## src/rtl/fx_expand_pipe_if.sv

```systemverilog
// Stream bundle for the fixed-point expander: input sample handshake,
// output sample handshake, flush and transfer counter.
interface fx_expand_pipe_if #(
    parameter int IW    = 13,
    parameter int OW    = 14,
    parameter int CNT_W = 16
);
    logic [IW-1:0]    i_data;
    logic             i_valid;
    logic             o_ready;
    logic [OW-1:0]    o_data;
    logic             o_valid;
    logic             i_ready;
    logic             i_flush;
    logic [CNT_W-1:0] o_count;

    modport master (
        output i_data, i_valid, i_ready, i_flush,
        input  o_ready, o_data, o_valid, o_count
    );

    modport slave (
        input  i_data, i_valid, i_ready, i_flush,
        output o_ready, o_data, o_valid, o_count
    );
endinterface

```

## src/rtl/fx_expand_pipe.sv

```systemverilog
// Narrow-to-wide fixed-point expander (sign/zero extend, LSB pad)
// behind a collapsing valid/ready register chain with flush and counter.
module fx_expand_pipe #(
    parameter int IW      = 13,
    parameter int OW      = 14,
    parameter int LSB_PAD = 0,
    parameter int SIGNED  = 1,
    parameter int DELAY   = 4,
    parameter int CNT_W   = 16
) (
    input logic clk,
    input logic rst_n,
    fx_expand_pipe_if.slave bus
);
    localparam int EW = OW - LSB_PAD;

    if (OW < IW + LSB_PAD) begin : g_bad_width
        $error("fx_expand_pipe: OW must be >= IW + LSB_PAD");
    end
    if (DELAY < 1) begin : g_bad_delay
        $error("fx_expand_pipe: DELAY must be >= 1");
    end

    logic [EW-1:0]    ext;
    logic [OW-1:0]    res;
    logic [DELAY-1:0] vld;
    logic [OW-1:0]    dat [DELAY];
    logic [DELAY-1:0] load;
    logic [CNT_W-1:0] cnt;
    logic             out_xfer;

    always_comb begin
        if (SIGNED != 0) ext = EW'($signed(bus.i_data));
        else             ext = EW'(bus.i_data);
        res = OW'(ext) << LSB_PAD;
    end

    // A stage can load whenever the sink is ready or some stage at or
    // downstream of it is empty; this is what collapses bubbles.
    always_comb begin
        logic full;
        full = 1'b1;
        load = '0;
        for (int k = DELAY - 1; k >= 0; k--) begin
            full    = full & vld[k];
            load[k] = bus.i_ready | ~full;
        end
    end

    assign out_xfer    = vld[DELAY-1] & bus.i_ready;
    assign bus.o_ready = load[0] & ~bus.i_flush;
    assign bus.o_valid = vld[DELAY-1];
    assign bus.o_data  = dat[DELAY-1];
    assign bus.o_count = cnt;

    always_ff @(posedge clk) begin
        if (!rst_n) begin
            vld <= '0;
            cnt <= '0;
            for (int k = 0; k < DELAY; k++) dat[k] <= '0;
        end else if (bus.i_flush) begin
            vld <= '0;
            cnt <= '0;
        end else begin
            if (out_xfer) cnt <= cnt + CNT_W'(1);
            if (load[0]) vld[0] <= bus.i_valid;
            if (load[0] && bus.i_valid) dat[0] <= res;
            for (int k = 1; k < DELAY; k++) begin
                if (load[k]) vld[k] <= vld[k-1];
                if (load[k] && vld[k-1]) dat[k] <= dat[k-1];
            end
        end
    end
endmodule
```

## src/flat_wrapper.sv

```systemverilog
// flat-port wrapper written by rule: the top's interface ports become plain ports
module fx_expand_pipe_flat 
#(
    parameter int IW      = 13,
    parameter int OW      = 14,
    parameter int LSB_PAD = 0,
    parameter int SIGNED  = 1,
    parameter int DELAY   = 4,
    parameter int CNT_W   = 16
)
  (clk, rst_n, bus_i_data, bus_i_valid, bus_i_ready, bus_i_flush, bus_o_ready, bus_o_data, bus_o_valid, bus_o_count);
  fx_expand_pipe_if #(.IW(IW), .OW(OW), .CNT_W(CNT_W)) bus_i ();
  input logic clk;
  input logic rst_n;
  input wire logic [$bits(bus_i.i_data)-1:0] bus_i_data;
  input wire logic [$bits(bus_i.i_valid)-1:0] bus_i_valid;
  input wire logic [$bits(bus_i.i_ready)-1:0] bus_i_ready;
  input wire logic [$bits(bus_i.i_flush)-1:0] bus_i_flush;
  output wire logic [$bits(bus_i.o_ready)-1:0] bus_o_ready;
  output wire logic [$bits(bus_i.o_data)-1:0] bus_o_data;
  output wire logic [$bits(bus_i.o_valid)-1:0] bus_o_valid;
  output wire logic [$bits(bus_i.o_count)-1:0] bus_o_count;
  assign bus_i.i_data = bus_i_data;
  assign bus_i.i_valid = bus_i_valid;
  assign bus_i.i_ready = bus_i_ready;
  assign bus_i.i_flush = bus_i_flush;
  assign bus_o_ready = bus_i.o_ready;
  assign bus_o_data = bus_i.o_data;
  assign bus_o_valid = bus_i.o_valid;
  assign bus_o_count = bus_i.o_count;
  fx_expand_pipe #(.IW(IW), .OW(OW), .LSB_PAD(LSB_PAD), .SIGNED(SIGNED), .DELAY(DELAY), .CNT_W(CNT_W)) u_core (.clk(clk), .rst_n(rst_n), .bus(bus_i));
endmodule
```

## config.mk

```make
export PLATFORM = asap7
export DESIGN_NAME = fx_expand_pipe_flat
export DESIGN_NICKNAME = d
export VERILOG_FILES = /design/src/rtl/fx_expand_pipe_if.sv /design/src/rtl/fx_expand_pipe.sv /design/src/flat_wrapper.sv
export SDC_FILE = /design/constraint.sdc
export NUM_CORES = 1
export LEC_CHECK = 0
export BUFFER_PORTS_ARGS = -buffer_cell BUFx2_ASAP7_75t_R
export CAP_MARGIN = 40
export CORE_UTILIZATION = 50
export CORNER = TC
export DETAILED_ROUTE_END_ITERATION = 12
export PLACE_DENSITY = 0.73
export SETUP_SLACK_MARGIN = 40.0
export SLEW_MARGIN = 20
export SYNTH_ARGS = -nofsm -noshare
export SYNTH_HDL_FRONTEND = slang
export SYNTH_SLANG_ARGS = --single-unit
```

## constraint.sdc

```tcl
# times in ps, capacitances in fF
create_clock -name clk -period 330 [get_ports clk]
set_clock_uncertainty 15 [all_clocks]
set_input_delay 33 -clock clk [delete_from_list [all_inputs] [get_ports clk]]
set_output_delay 33 -clock clk [all_outputs]
set_load 1 [all_outputs]
```

## asap7_excerpts/config.mk

```make
# From asap7/config.mk (excerpt)
# The design's config.mk overrides what is set with ?=.
export DONT_USE_CELLS          = *x1p*_ASAP7* *xp*_ASAP7*
export DONT_USE_CELLS          += SDF* ICG*
export PLACE_DENSITY ?= 0.60
export MIN_ROUTING_LAYER       ?= M2
export MIN_CLK_ROUTING_LAYER   ?= M4
export MAX_ROUTING_LAYER       ?= M7
```

## asap7_excerpts/tech.lef

```lef
# From asap7/lef/asap7_tech_1x_201209.lef (excerpt)
LAYER M1
  TYPE ROUTING ;
  DIRECTION VERTICAL ;
  PITCH 0.036 ;
  WIDTH 0.018 ;
END M1
LAYER M2
  TYPE ROUTING ;
  DIRECTION HORIZONTAL ;
  WIDTH 0.018 ;
  PITCH 0.045 0.036 ;
END M2
LAYER M3
  TYPE ROUTING ;
  DIRECTION VERTICAL ;
  PITCH 0.036 ;
  WIDTH 0.018 ;
END M3
LAYER M4
  TYPE ROUTING ;
  DIRECTION HORIZONTAL ;
  PITCH 0.048 ;
  WIDTH 0.024 ;
END M4
LAYER M5
  TYPE ROUTING ;
  DIRECTION VERTICAL ;
  PITCH 0.048 ;
  WIDTH 0.024 ;
END M5
LAYER M6
  TYPE ROUTING ;
  DIRECTION HORIZONTAL ;
  PITCH 0.064 ;
  WIDTH 0.032 ;
END M6
LAYER M7
  TYPE ROUTING ;
  DIRECTION VERTICAL ;
  PITCH 0.064 ;
  WIDTH 0.032 ;
  TYPE ROUTING ;
  DIRECTION VERTICAL ;
END M7
# From asap7/lef/asap7sc7p5t_28_R_1x_220121a.lef (excerpt)
SITE asap7sc7p5t
  CLASS CORE ;
  SIZE 0.054 BY 0.270 ;
END asap7sc7p5t
```

## asap7_excerpts/setRC.tcl

```tcl
# From asap7/setRC.tcl (excerpt)
# kohm/um and fF/um, for estimates until the routed wires are extracted.
set_layer_rc -layer M2 -resistance 4.62311E-02 -capacitance 1.84542E-01
set_layer_rc -layer M3 -resistance 3.63251E-02 -capacitance 1.53955E-01
set_layer_rc -layer M4 -resistance 2.03083E-02 -capacitance 1.89434E-01
set_layer_rc -layer M5 -resistance 1.93005E-02 -capacitance 1.71593E-01
set_layer_rc -layer M6 -resistance 1.18619E-02 -capacitance 1.76146E-01
set_layer_rc -layer M7 -resistance 1.25311E-02 -capacitance 1.47030E-01
set_wire_rc -signal -resistance 3.23151E-02 -capacitance 1.73323E-01
set_wire_rc -clock -resistance 5.13971E-02 -capacitance 1.44549E-01
```

## asap7_excerpts/cells.lib

```liberty
/* Parts of the Liberty data used for synthesis and timing (excerpt, values as in the source). It
   holds, for a selection of cell families, the type with the most total area after synthesis of the
   first run. Some cells of the worst setup path after synthesis of the first run are included. Some
   of that path's arcs have their delay table, in full. Where several tables fit an arc's edges, the
   slowest sets its delay; tables that set no delay on this path are left out. The other tables are
   samples, cut to their first index points. All files have the units and conditions of the first.
   Everything else is left out. */
/* asap7/lib/NLDM/asap7sc7p5t_AO_RVT_TT_nldm_211120.lib.gz */
library (asap7sc7p5t_AO_RVT_TT_nldm_211120) {
  delay_model : table_lookup;
  capacitive_load_unit (1,ff);
  leakage_power_unit : "1pW";
  time_unit : "1ps";
  voltage_unit : "1V";
  nom_temperature : 25;
  nom_voltage : 0.7;
  operating_conditions (PVT_0P7V_25C) {
    process : 1;
    temperature : 25;
    voltage : 0.7;
  }
  lu_table_template (delay_template_7x7_x1) {
    variable_1 : input_net_transition;
    variable_2 : total_output_net_capacitance;
  }
  cell (AO21x2_ASAP7_75t_R) {
    area : 0.10206;
    pin (Y) {
      direction : output;
      function : "(A1 * A2) + (B)";
      max_capacitance : 92.16;
      timing () {
        related_pin : "B";
        timing_sense : positive_unate;
        timing_type : combinational;
        when : "(!A1 * A2)";
        cell_rise (delay_template_7x7_x1) {
          index_1 ("5, 10, 20, 40, 80, 160, 320");
          index_2 ("1.44, 2.88, 5.76, 11.52, 23.04, 46.08, 92.16");
          values ( \
            "15.6328, 18.9114, 24.8906, 36.4369, 59.3044, 104.916, 196.065", \
            "17.4474, 20.7418, 26.7015, 38.2107, 61.1493, 106.752, 197.889", \
            "20.6927, 23.9607, 29.9539, 41.5236, 64.4069, 110.035, 201.192", \
            "25.7721, 29.0122, 35.1681, 46.7278, 69.6303, 115.288, 206.426", \
            "32.6044, 36.0854, 42.1554, 53.7693, 76.815, 122.396, 213.526", \
            "41.605, 45.3627, 51.5856, 63.1861, 86.0922, 131.777, 223.035", \
            "52.6921, 56.9721, 63.6187, 75.3216, 98.082, 143.785, 235.046" \
          );
        }
      }
    }
    pin (A1) {
      direction : input;
      capacitance : 0.556339;
      rise_capacitance : 0.556339;
      fall_capacitance : 0.548766;
    }
    pin (A2) {
      direction : input;
      capacitance : 0.5718;
      rise_capacitance : 0.5718;
      fall_capacitance : 0.571398;
    }
    pin (B) {
      direction : input;
      capacitance : 0.572446;
      rise_capacitance : 0.565206;
      fall_capacitance : 0.572446;
    }
  }
}
/* asap7/lib/NLDM/asap7sc7p5t_INVBUF_RVT_TT_nldm_220122.lib.gz */
library (asap7sc7p5t_INVBUF_RVT_TT_nldm_211120) {
  lu_table_template (delay_template_7x7_x1) {
    variable_1 : input_net_transition;
    variable_2 : total_output_net_capacitance;
  }
  cell (BUFx12f_ASAP7_75t_R) {
    area : 0.26244;
    pin (Y) {
      direction : output;
      function : "A";
      max_capacitance : 368.64;
      timing () {
        related_pin : "A";
        timing_sense : positive_unate;
        timing_type : combinational;
        cell_fall (delay_template_7x7_x1) {
          index_1 ("5, 10, 20, 40, 80, 160, 320");
          index_2 ("5.76, 11.52, 23.04, 46.08, 92.16, 184.32, 368.64");
          values ( \
            "16.2531, 18.6136, 22.5512, 29.5339, 42.7988, 68.9533, 121.104", \
            "18.1214, 20.4883, 24.4453, 31.4325, 44.7167, 70.8636, 122.995", \
            "21.6225, 23.9807, 27.9103, 34.9016, 48.1752, 74.3416, 126.496", \
            "27.5888, 30.0249, 34.0631, 41.1239, 54.4568, 80.5981, 132.747", \
            "35.7581, 38.3931, 42.6129, 49.87, 63.2443, 89.4197, 141.538", \
            "46.9161, 49.8208, 54.4359, 61.9201, 75.4442, 101.596, 153.748", \
            "62.2664, 65.6266, 70.7808, 78.7848, 92.6449, 118.666, 170.649" \
          );
        }
      }
    }
    pin (A) {
      direction : input;
      capacitance : 2.34288;
      rise_capacitance : 2.34288;
      fall_capacitance : 2.34141;
    }
  }
  cell (BUFx2_ASAP7_75t_R) {
    area : 0.0729;
    leakage_power () {
      value : 136.426;
    }
    pin (Y) {
      direction : output;
      function : "A";
      max_capacitance : 92.16;
    }
    pin (A) {
      direction : input;
      capacitance : 0.534279;
      rise_capacitance : 0.534279;
      fall_capacitance : 0.53423;
    }
  }
}
/* asap7/lib/NLDM/asap7sc7p5t_OA_RVT_TT_nldm_211120.lib.gz */
library (asap7sc7p5t_OA_RVT_TT_nldm_211120) {
  cell (OAI21x1_ASAP7_75t_R) {
    area : 0.11664;
    leakage_power () {
      value : 140.085;
    }
    pin (Y) {
      direction : output;
      function : "(!A1 * !A2) + (!B)";
      max_capacitance : 46.08;
    }
    pin (A1) {
      direction : input;
      capacitance : 1.1124;
      rise_capacitance : 1.1124;
      fall_capacitance : 1.09705;
    }
    pin (A2) {
      direction : input;
      capacitance : 0.952497;
      rise_capacitance : 0.952497;
      fall_capacitance : 0.952422;
    }
    pin (B) {
      direction : input;
      capacitance : 1.25069;
      rise_capacitance : 1.24855;
      fall_capacitance : 1.25069;
    }
  }
}
/* asap7/lib/NLDM/asap7sc7p5t_SEQ_RVT_TT_nldm_220123.lib */
library (asap7sc7p5t_SEQ_RVT_TT_nldm_220123) {
  power_lut_template (passive_power_template_7x1) {
    variable_1 : input_transition_time;
  }
  cell (DFFHQNx1_ASAP7_75t_R) {
    area : 0.2916;
    leakage_power () {
      value : 229.737;
    }
    pin (QN) {
      direction : output;
      function : "IQN";
      max_capacitance : 46.08;
    }
    pin (CLK) {
      direction : input;
      capacitance : 0.474736;
      rise_capacitance : 0.474467;
      fall_capacitance : 0.474736;
      internal_power () {
        when : "(!D * !QN)";
        fall_power (passive_power_template_7x1) {
          index_1 ("5, 10, 20");
          values ( \
            "0.573837, 0.570405, 0.564506" \
          );
        }
      }
    }
    pin (D) {
      direction : input;
      capacitance : 0.558822;
      rise_capacitance : 0.558822;
      fall_capacitance : 0.555706;
    }
    ff (IQN,IQNN) {
      clocked_on : "CLK";
      next_state : "!D";
    }
  }
}
/* asap7/lib/NLDM/asap7sc7p5t_SIMPLE_RVT_TT_nldm_211120.lib.gz */
library (asap7sc7p5t_SIMPLE_RVT_TT_nldm_211120) {
  cell (NOR3x1_ASAP7_75t_R) {
    area : 0.16038;
    leakage_power () {
      value : 93.686;
    }
    pin (Y) {
      direction : output;
      function : "(!A * !B * !C)";
      max_capacitance : 46.08;
    }
    pin (A) {
      direction : input;
      capacitance : 1.31584;
      rise_capacitance : 1.31584;
      fall_capacitance : 1.31276;
    }
    pin (B) {
      direction : input;
      capacitance : 1.27821;
      rise_capacitance : 1.22697;
      fall_capacitance : 1.27821;
    }
    pin (C) {
      direction : input;
      capacitance : 1.2352;
      rise_capacitance : 1.17855;
      fall_capacitance : 1.2352;
    }
  }
  cell (OR3x1_ASAP7_75t_R) {
    area : 0.08748;
    leakage_power () {
      value : 98.7865;
    }
    pin (Y) {
      direction : output;
      function : "(A) + (B) + (C)";
      max_capacitance : 46.08;
    }
    pin (A) {
      direction : input;
      capacitance : 0.591509;
      rise_capacitance : 0.591509;
      fall_capacitance : 0.589412;
    }
    pin (B) {
      direction : input;
      capacitance : 0.553062;
      rise_capacitance : 0.541743;
      fall_capacitance : 0.553062;
    }
    pin (C) {
      direction : input;
      capacitance : 0.553348;
      rise_capacitance : 0.540973;
      fall_capacitance : 0.553348;
    }
  }
}
```

## Cells and area after synthesis of the first run, for the excerpt's cell types

Instances and area:

| library cell | number | area (um^2) |
|---|---|---|
| DFFHQNx1 | 72 | 20.995 |
| OAI21x1 | 40 | 4.666 |
| OR3x1 | 47 | 4.112 |
| NOR3x1 | 14 | 2.245 |
| BUFx2 | 25 | 1.822 |
| AO21x2 | 7 | 0.714 |
| BUFx12f | 2 | 0.525 |
| other types (23) | 118 | 10.148 |
| all cells | 325 | 45.227 |

## Slew, load and delay along the worst setup path after synthesis of the first run

Ideal clock, no wire load.

- Kind: flip-flop to flip-flop
- Clock arrival at the launching flip-flop: 0.0 ps

Arcs:

| library cell | timing arc | transitions | input transition (ps) | load (fF) | cell delay (ps) | arrival at the output (ps) |
|---|---|---|---|---|---|---|
| DFFHQNx1 | CLK to QN | rise to fall | 0.0 | 1.20 | 47.2 | 47.2 |
| BUFx6f | A to Y | fall to fall | 22.9 | 5.50 | 24.2 | 71.3 |
| OR5x1 | D to Y | fall to fall | 11.2 | 2.04 | 53.6 | 125.0 |
| AND4x2 | D to Y | fall to fall | 25.8 | 2.34 | 27.8 | 152.7 |
| BUFx12f | A to Y | fall to fall | 12.4 | 10.96 | 21.1 | 173.8 |
| BUFx12f | A to Y | fall to fall | 11.9 | 10.36 | 20.7 | 194.5 |
| NOR3x1 | C to Y | fall to rise | 11.5 | 0.57 | 13.2 | 207.7 |
| AO21x2 | B to Y | rise to rise | 18.7 | 0.56 | 18.3 | 226.0 |

- Arrival: 226.0 ps
- Required time: 298.0 ps
- Slack: 72.1 ps

==> summary.md, run 1 <==
| Metric | Value |
|---|---|
| Asr flop ratio synth | 0% |
| Fmax achieved | 3500 MHz |
| Area growth from synthesis to layout | 17.8% |
| Area contributors post-synth | DFFHQNx1 46%, OAI21x1 10%, OR3x1 9.1%, NOR3x1 5.0%, BUFx2 4.0% |
| Largest net degree at the start of global routing | 41 |
| Remaining DRCs | 0 |
| Reg2reg start | u_core.bus.o_count[1] |
| IO Pins | 50 |
| Total number of yosys warnings | 1 |
| Final slew viol count | 0 |
| Die W | 11.5 µm |
| DRT Pass-1 Iters | 4 |
| Via/cell ratio | 6.39 |
| Worst-path clk slew | 40 ps |
| Hold Crit Class | input pin to register |
| Starting DRT DRC Count | 86 |
| Share of the synthesized area in the top cell type | 46.4% |
| Worst slew pin tran | 133 ps |
| Clock Sinks | 72 |
| Die ar. | 132 µm² |
| Worst endpoint data arrival time | 237 ps |
| Lkg Pwr | 48.3 nW |
| Combinational Power Share | 5.5% |
| Final period util | 86.5% |
| Worst slew margin | 58.5% |
| Top post-synthesis cells by count | 72 x DFFHQNx1, 47 x OR3x1, 41 x INVx1 |
| P per Cell Area | 9080 nW/µm² |
| Hold endpoint | u_core.dat[0][6] |
| Share of cells above drive strength 1 | 34.3% |
| ANT nets after route | 0 |
| Routability cong. | 0.515 |
| CTS root buffer | BUFx2 |
| Reg2Reg Depth | 4 |
| Via count | 3003 |
| Post-Syn Instances | 325 |
| Sw Ratio | 23.5% |
| Fillers | 443 |
| Clk Latency, worst-skew pair | 65 ps |
| WL/cell | 1.51 µm |
| GRT overflow | 0 |
| Final Power | 0.484 mW |
| Worst hold margin | 4.39 ps |
| HPWL after detailed placement | 494 µm |
| Row cnt | 34 |
| DP Cell Count | 413 |
| Final WS setup | 44.5 ps |
| First-pass GRT wire length | 1200 µm |
| Total of max-cap violations | 0 |
| Outcome | finished clean |
| Initial Util | 52.1% |
| Port Buffers | 49 |
| Endpoint class of the critical path | output pin |
| Share of the yosys chip area belonging to registers | 46.4% |
| Post-Syn Area | 45.2 µm² |
| CTS tree | done |
| H-tree depth | 3 |
| Antenna Cells | 0 |
| Post-Route WL | 709 µm |
| Crit path required time | 282 ps |
| Hold path depth | 4 |
| Overall routing resource usage | 6.69% |
| Syn Nets | 343 |
| Fin cells | 470 |
| Core box area | 86.8 µm² |
| Area leader, netlist | DFFHQNx1 |
| Die Height | 11.5 µm |
| Yosys cell types | 30 |
| Maximum vdd drop | 0.00354 V |
| Switch Pwr | 0.113 mW |
| Vias in the first global route | 2735 |
| Hold Crit Start | bus_i_data[6] |
| Setup violations, final | 0 |
| Syn Area/Cell | 0.139 µm² |
| RSZ-0062 raised after global routing | yes |
| Fin. Hold Viols | 0 |
| Final #Nets | 415 |
| Storage cell area | 21.0 µm² |
| Clock Power Share | 40.1% |
| Sequential fraction of design power | 54.4% |
| Num CTS Buffers | 9 |
| R2R Path End | u_core.bus.o_count[12] |
| #FFs+latches synth | 72 |
| Ys flop type | DFFHQNx1 |
| Worst Path Max Fanout | 5 |
| Startpoint type of the worst setup path | register |
| Min Tclk post-route | 285 ps |
| Type of the worst setup path | register to output pin |
| Multi-input gate area in the final layout | 19.5 µm² |
| Setup tns final | 0 ps |
| Most frequent cell after synthesis | DFFHQNx1 |
| R2R setup slack | 60 ps |
| Worst slack at placement | 62.1 ps |
| Clk buf depth | 2 |
| Int Pwr | 0.370 mW |
-- power groups by stage --
| stage | Clock [mW] | Combinational [mW] | Sequential (mW) |
|---|---|---|---|
| 6_report | 0.194 | 0.0267 | 0.263 |
| 5_1_grt | 0.204 | 0.0281 | 0.263 |
| 4_1_cts | 0.196 | 0.0250 | 0.263 |
| 3_5_place_dp | 0 | 0.0188 | 0.275 |
| 3_3_place_gp | 0 | 0.0187 | 0.275 |
| 2_1_floorplan | 0 | 0.0158 | 0.275 |
-- how the worst max path moves through the flow --
| stage | cells after the start | from | end | slack, ps |
|---|---|---|---|---|
| after floorplan | 7 | u_core.vld[3] | u_core.dat[0][10] | 72 |
| after global placement | 5 | u_core.vld[3] | u_core.dat[0][12] | 66 |
| after detailed placement | 5 | u_core.vld[3] | u_core.dat[0][8] | 62 |
| after CTS | 3 | u_core.vld[2] | bus_o_ready | 45 |
| after global routing | 3 | u_core.vld[2] | bus_o_ready | 37 |
| final | 3 | u_core.vld[2] | bus_o_ready | 45 |
-- registers in the layout, indices dropped and copies added, names as in the netlist --
signal / flops
u_core.bus.o_count: 16
u_core.dat: 52
u_core.vld: 4
-- cell families after synthesis --
logic type	after synthesis	share of synthesized area, %
buffers and inverters	73	10.4
and+or+nand+nor	109	24.5
DFF	72	46.4
AOI/OAI and AO/OA	70	18.4
xor gates and xnor gates	1	0.355
-- placed cells by master, fill, tap and decap left out, types with 6 or more instances in the layout --
| cell | Yosys | routed |
|---|---|---|
| INVx1 | 41 | 40 |
| OR5x1 | 6 | 6 |
| AO21x1 | 10 | 10 |
| NOR3x1 | 14 | 14 |
| DFFHQNx1 | 72 | 71 |
| OA21x2 | 6 | 6 |
| OAI21x1 | 40 | 40 |
| AND3x1 | 13 | 13 |
| OR4x1 | 8 | 8 |
| AO21x2 | 7 | 7 |
| BUFx2 | 25 | 99 |
| OR3x1 | 47 | 47 |
-- metal layers --
metal	global-route usage, %	vias up	wire length [µm]
M6	0	0	0
M2	16.9	1583	325
M7	0	-	0
M5	2.69	0	28
M4	2.66	30	51
M3	11.0	138	304
M1	-	1252	-
-- what timing repair did --
action,4_1_cts,5_1_grt
endpoints found under the setup margin,1,1
hold endpoints to repair,16,8
hold buffers,32,8
setup buffers,1,0
resized for setup,1,0
-- area by class of cell --
| cell class | instances | share of cell area (%) |
|---|---|---|
| Tap cell | 68 | 3.72 |
| Inverter | 42 | 3.50 |
| Multi-Input combinational cell | 180 | 36.7 |
| Timing Repair Buffer | 92 | 13.0 |
| Sequential cell | 72 | 39.4 |
| Clock buffer | 12 | 3.01 |
| Clock inverter | 4 | 0.684 |
-- critical path, stage by stage, from the launching register on --
cell and delay (ps):
DFFHQNx1 72, OR5x1 55, AND2x2 26, BUFx2 20
-- through the flow --
step,util [%],cell area [µm²]
after CTS,60.8,52.7
final,61.4,53.3
after global routing,61.4,53.3
after global placement,55.7,48.3
after detailed placement,55.7,48.3
after floorplan,-,45.2
No activity file was read; power rests on OpenSTA's default activity.
==> run 2, diff against run 1 <==
--- a/config.mk
+++ b/config.mk
@@ -7,6 +7,7 @@
 export LEC_CHECK = 0
 export BUFFER_PORTS_ARGS = -buffer_cell BUFx2_ASAP7_75t_R
 export CAP_MARGIN = 40
+export CORE_ASPECT_RATIO = 2
 export CORE_UTILIZATION = 50
 export CORNER = TC
 export DETAILED_ROUTE_END_ITERATION = 12
==> constraint.sdc (replaced) <==
# times in ps, capacitances in fF
create_clock -name clk -period 330 [get_ports clk]
set_clock_uncertainty 15 [all_clocks]
set_input_delay 0 -clock clk [delete_from_list [all_inputs] [get_ports clk]]
set_output_delay 0 -clock clk [all_outputs]
set_load 1 [all_outputs]
==> run 2 against run 1 <==
Net effect:
- via count up 2.7%
- sequential share of layout area down 2.0 points
- count of clock-buffer cells in the layout up 2
- sequential power about the same
- setup slack better by 5.5 ps
- maximum frequency up 2.0%
- core utilization up 1.9 points
- largest cell class unchanged
==> summary.md, run 2 (synthesis results as in run 1) <==
| Metric | Value |
|---|---|
| Num CTS Buffers | 9 |
| Final #Nets | 438 |
| Remaining DRCs | 0 |
| Crit path required time | 369 ps |
| Antenna Cells | 0 |
| Final core area utilization | 63.4% |
| P per Cell Area | 9240 nW/µm² |
| Type of the worst setup path | register to register |
| Clk Latency, worst-skew pair | 62 ps |
| Endpoint class of the critical path | register |
| DRT Pass-1 Iters | 4 |
| Final period util | 84.8% |
| Area growth from synthesis to layout | 24.1% |
| Vias in the first global route | 3092 |
| Overall routing resource usage | 7.49% |
| H-tree depth | 3 |
| ANT nets after route | 0 |
| CTS root buffer | BUFx4 |
| GRT overflow | 0 |
| Clock Sinks | 72 |
| Slowest stage cell, crit path | DFFHQNx2 |
| Die Height | 15.5 µm |
| Total of max-cap violations | 0 |
| Row cnt | 49 |
| Postcts setup bufs | 0 |
| Initial Util | 51.1% |
| Hold Crit Class | input pin to register |
| Storage cell area | 21.0 µm² |
| Multi-input gate area in the final layout | 19.5 µm² |
| Share of cells above drive strength 1 | 37.9% |
| Worst endpoint data arrival time | 318 ps |
| Commonest non-fill, non-tap cell in the layout | BUFx2 |
| Via count | 3085 |
| Die W | 8.73 µm |
| Largest reg by FF count | u_core.dat |
| Post-Route WL | 783 µm |
| Worst-path clk slew | 23 ps |
| Worst path max stage delay | 80 ps |
| Largest register FFs | 52 |
| Port Buffers | 49 |
| Fmax achieved | 3570 MHz |
| Worst slew pin tran | 141 ps |
| WL/cell | 1.50 µm |
| Starting DRT DRC Count | 53 |
| Setup violations, final | 0 |
| Via/cell ratio | 5.90 |
| Die ar. | 135 µm² |
| Min Tclk post-route | 280 ps |
| Fillers | 454 |
| Worst Path Max Fanout | 26 |
| RSZ-0062 raised after global routing | no |
| HPWL after detailed placement | 537 µm |
| Largest net degree at the start of global routing | 41 |
| Core box area | 88.6 µm² |
| Final slew viol count | 0 |
| CTS tree | done |
| IO Pins | 50 |
| Cells along the critical path | OR5x1, AND4x2, BUFx6f, NOR3x1, AO21x1, BUFx2 |
| Lkg Pwr | 50.4 nW |
| Worst slew margin | 56.0% |
| Startpoint type of the worst setup path | register |
| Routability cong. | 0.534 |
| First-pass GRT wire length | 1320 µm |
| Fin. Hold Viols | 0 |
| Outcome | finished clean |
| Clk buf depth | 2 |
| Setup tns final | 0 ps |
| Maximum vdd drop | 0.00274 V |
| Commonest cells after routing, fill and taps aside | 114 x BUFx2, 71 x DFFHQNx1, 47 x OR3x1 |
==> run 2: stage by stage <==
| step | hold WS, ps | instances | cell area, µm² | worst slack [ps] | total power [mW] |
|---|---|---|---|---|---|
| 3_5_place_dp | 10.5 | 443 | 49.1 | 62.9 | 0.294 |
| 3_3_place_gp | 9.93 | 443 | 49.1 | 65.9 | 0.294 |
| 5_1_grt | 4.26 | 523 | 56.1 | 42.1 | 0.529 |
| 6_report | 3.99 | 523 | 56.1 | 50.1 | 0.519 |
| 2_1_floorplan | -9.87 | 325 | 45.2 | 72.1 | 0.290 |
| 4_1_cts | 0.131 | 522 | 56.0 | 49.8 | 0.520 |
==> run 2: critical path, delay by kind of cell (launching register included) <==
| kind | cells | cell delay [ps] |
|---|---|---|
| flops | 1 | 80 |
| compound gates | 1 | 18 |
| simple gates | 3 | 109 |
| buf+inv | 2 | 46 |
==> run 2: what timing repair did <==
action / in CTS / in global routing
hold buffers: 63 / 1
setup endpoints to repair: 0 / 1
resized for setup: 0 / 1
endpoints found under the hold margin: 31 / 1
==> run 2: area by class of cell <==
type / instances / area share [%]
clock buffer: 14 / 3.90
clock inverter: 2 / 0.260
inverter: 42 / 3.32
multi-input combinational: 180 / 34.8
sequential: 72 / 37.4
tap: 98 / 5.09
timing repair buffer: 115 / 15.2
==> run 2: where the power goes <==
group	internal, mW	total (mW)	switching [mW]
clock network	0.132	0.223	0.0906
registers	0.261	0.264	0.00320
logic	0.0167	0.0314	0.0147
==> run 2: worst paths after layout <==
path | start | endpoint | slack, ps | depth (start not counted)
max | u_core.vld[3] | u_core.dat[0][1] | 50 | 6
min | bus_i_flush | u_core.bus.o_count[12] | 4 | 5
max reg2reg | u_core.vld[3] | u_core.dat[0][1] | 50 | 6
min reg2reg | u_core.dat[0][19] | u_core.dat[0][33] | 32 | 1
==> run 2: per-layer routing <==
metal / vias up / wire, µm / global-route usage (%)
M1: 1298 / - / -
M2: 1630 / 265 / 12.7
M3: 124 / 437 / 17.3
M4: 33 / 50 / 2.68
M5: 0 / 30 / 3.31
M6: 0 / 0 / 0
M7: - / 0 / 0
==> run 3, diff against run 2 <==
--- a/config.mk
+++ b/config.mk
@@ -5,6 +5,7 @@
 export SDC_FILE = /design/constraint.sdc
 export NUM_CORES = 1
 export LEC_CHECK = 0
+export ABC_AREA = 1
 export BUFFER_PORTS_ARGS = -buffer_cell BUFx2_ASAP7_75t_R
 export CAP_MARGIN = 40
 export CORE_ASPECT_RATIO = 2
==> constraint.sdc (replaced) <==
# times in ps, capacitances in fF
create_clock -name clk -period 290 [get_ports clk]
set_clock_uncertainty 15 [all_clocks]
set_input_delay 0 -clock clk [delete_from_list [all_inputs] [get_ports clk]]
set_output_delay 0 -clock clk [all_outputs]
set_load 1 [all_outputs]
==> run 3 against run 2 <==
Net effect:
- register-to-register slack got worse by 13 ps
- via count is 9.4% lower
- first-iteration DRC count is 38% lower
- cell count is 0.76% lower
- maximum frequency rose by 10%
- global-route usage down 0.33 points
- combinational power is 26% higher
- count of clock-buffer cells in the layout stayed put
- sequential power is 14% higher
- worst hold slack better by 3.4 ps
- synthesized cell count fell by 7.4%
- non-clock buffer count up 17
- critical endpoint is now u_core.bus.o_count[8]
==> summary.md, run 3 <==
| Metric | Value |
|---|---|
| HPWL after detailed placement | 534 µm |
| Total number of yosys warnings | 1 |
| Remaining DRCs | 0 |
| Reg2Reg Depth | 7 |
| Die Height | 15.3 µm |
| Commonest cells after routing, fill and taps aside | 120 x BUFx2, 72 x DFFHQNx1, 54 x INVx1 |
| Post-Route WL | 723 µm |
| Maximum vdd drop | 0.00272 V |
| Asr flop ratio synth | 0% |
| CTS tree | done |
| DRT Pass-1 Iters | 3 |
| Num CTS Buffers | 9 |
| Core box area | 85.4 µm² |
| Clk buf depth | 2 |
| Syn Area/Cell | 0.146 µm² |
| Fin. Hold Viols | 0 |
| Setup violations, final | 0 |
| CTS root buffer | BUFx4 |
| Row cnt | 48 |
| GRT overflow | 0 |
| Clock Sinks | 72 |
| Overall routing resource usage | 7.16% |
| Final slew viol count | 0 |
| Endpoint class of the critical path | register |
| Via count | 2796 |
| RSZ-0062 raised after global routing | yes |
| Via/cell ratio | 5.39 |
| ANT nets after route | 0 |
| Largest reg by FF count | u_core.dat |
| R2R setup slack | 37 ps |
| Worst Path Max Fanout | 5 |
| Worst-path clk slew | 21 ps |
| Die W | 8.63 µm |
| Most frequent cell after synthesis | DFFHQNx1 |
| Worst endpoint data arrival time | 288 ps |
| Min Tclk post-route | 253 ps |
| Startpoint type of the worst setup path | register |
| M4 wire len | 31 µm |
| #FFs+latches synth | 72 |
| Worst slew margin | 75.3% |
| M2 wire length | 237 µm |
| Share of the yosys chip area belonging to registers | 47.7% |
| Largest register FFs | 52 |
| Die ar. | 132 µm² |
| Critical Path Start | u_core.vld[3] |
| Worst hold margin | 7.37 ps |
| Top post-synthesis cells by count | 72 x DFFHQNx1, 54 x INVx1, 26 x OAI22x1 |
| Antenna Cells | 0 |
| Syn Nets | 319 |
| Area growth from synthesis to layout | 28.5% |
| Crit path required time | 325 ps |
| Lkg Pwr | 48.9 nW |
| Share of the synthesized area in the top cell type | 47.7% |
| Final period util | 87.4% |
| Yosys cell types | 28 |
| Clk Latency, worst-skew pair | 62 ps |
| Routability cong. | 0.519 |
| IO Pins | 50 |
| Outcome | finished clean |
| Port Buffers | 49 |
| Area contributors post-synth | DFFHQNx1 48%, OAI22x1 8.6%, NAND3x1 6.2%, INVx1 5.4%, OAI21x1 5.3% |
| Worst Setup EP | u_core.bus.o_count[8] |
| Fmax achieved | 3950 MHz |
| First-pass GRT wire length | 1190 µm |
| H-tree depth | 3 |
| P per Cell Area | 9170 nW/µm² |
| Post-Syn Area | 44.0 µm² |
| Vias in the first global route | 2883 |
| Max Used Layer | M5 |
| Total of max-cap violations | 0 |
| Starting DRT DRC Count | 33 |
| Worst slack at placement | 31.1 ps |
| Final #Nets | 438 |
| Initial Util | 51.5% |
| Wire length on M3 | 422 µm |
| Post-Syn Instances | 301 |
| Setup tns final | 0 ps |
| Ys flop type | DFFHQNx1 |
| Hold Crit Class | input pin to register |
| Worst slew pin tran | 79.0 ps |
| Reg2reg start | u_core.vld[3] |
| Type of the worst setup path | register to register |
| WL/cell | 1.39 µm |
| R2R Path End | u_core.bus.o_count[8] |
| Share of cells above drive strength 1 | 41.4% |
| Commonest non-fill, non-tap cell in the layout | BUFx2 |
| Largest net degree at the start of global routing | 16 |
| Area leader, netlist | DFFHQNx1 |
| Final WS setup | 36.6 ps |
run 3: layout make-up:
| cell class | instances | area [µm²] |
|---|---|---|
| inverters | 56 | 2.51 |
| fillers | 440 | 28.9 |
| clock buffers | 14 | 1.46 |
| multi-input cells | 149 | 18.6 |
| well taps | 96 | 2.80 |
| repair buffers | 132 | 10.1 |
| flip-flops and latches | 72 | 21.0 |
run 3: critical path, cell delays in order, from the launching register on:
cell and delay [ps]:
DFFHQNx1 67, BUFx3 27, NOR2x2 16, NAND3x2 27
NOR2x2 28, BUFx3 25, AOI21x1 11, OA21x2 24
run 3: logic make-up (layout without fill, tap and decap cells):
family / count (synthesis) / after routing / share of synthesized area [%]
AND/OR/NAND/NOR: 71 / 72 / 19.5
buffers and inverters: 82 / 202 / 10.6
AO/OA/AOI/OAI: 76 / 77 / 22.1
flip-flops: 72 / 72 / 47.7
run 3: how the worst min path moves through the flow:
stage | startpoint | endpoint | cells after the start
final | rst_n | u_core.dat[0][17] | 5
after floorplan | bus_i_flush | bus_o_ready | 1
after CTS | bus_i_data[8] | u_core.dat[0][8] | 7
after global routing | rst_n | u_core.dat[0][17] | 5
after global placement | bus_i_data[1] | u_core.dat[0][1] | 3
after detailed placement | bus_i_data[1] | u_core.dat[0][1] | 3
run 3: per-stage QoR:
step / cell area (µm²) / cells / total power [mW] / util (%)
after floorplan: 44.0 / 301 / 0.331 / -
after global placement: 48.7 / 425 / 0.336 / 57.0
after detailed placement: 48.7 / 425 / 0.337 / 57.0
after CTS: 55.5 / 511 / 0.520 / 65.0
after global routing: 56.5 / 519 / 0.531 / 66.2
final: 56.5 / 519 / 0.518 / 66.2
run 3: timing repair:
item                                   in CTS  in global routing
pin swaps                                   2                  6
setup endpoints to repair                  20                 36
gates resized for setup                     0                  6
endpoints found under the hold margin      50                  0
cloned                                      1                  1
hold buffers                               68                  0
setup buffers                               3                  7
run 3: layer usage:
layer | track usage [%] | up-vias
M7 | 0 | -
M3 | 17.2 | 80
M2 | 11.2 | 1472
M4 | 2.56 | 32
M1 | - | 1212
M5 | 3.60 | 0
M6 | 0 | 0
run 3: where the power goes:
group	leakage, nW	switching [mW]	internal [mW]
clock	1.72	0.0919	0.0865
sequential	15.8	0.00333	0.297
combinational	31.4	0.0197	0.0198
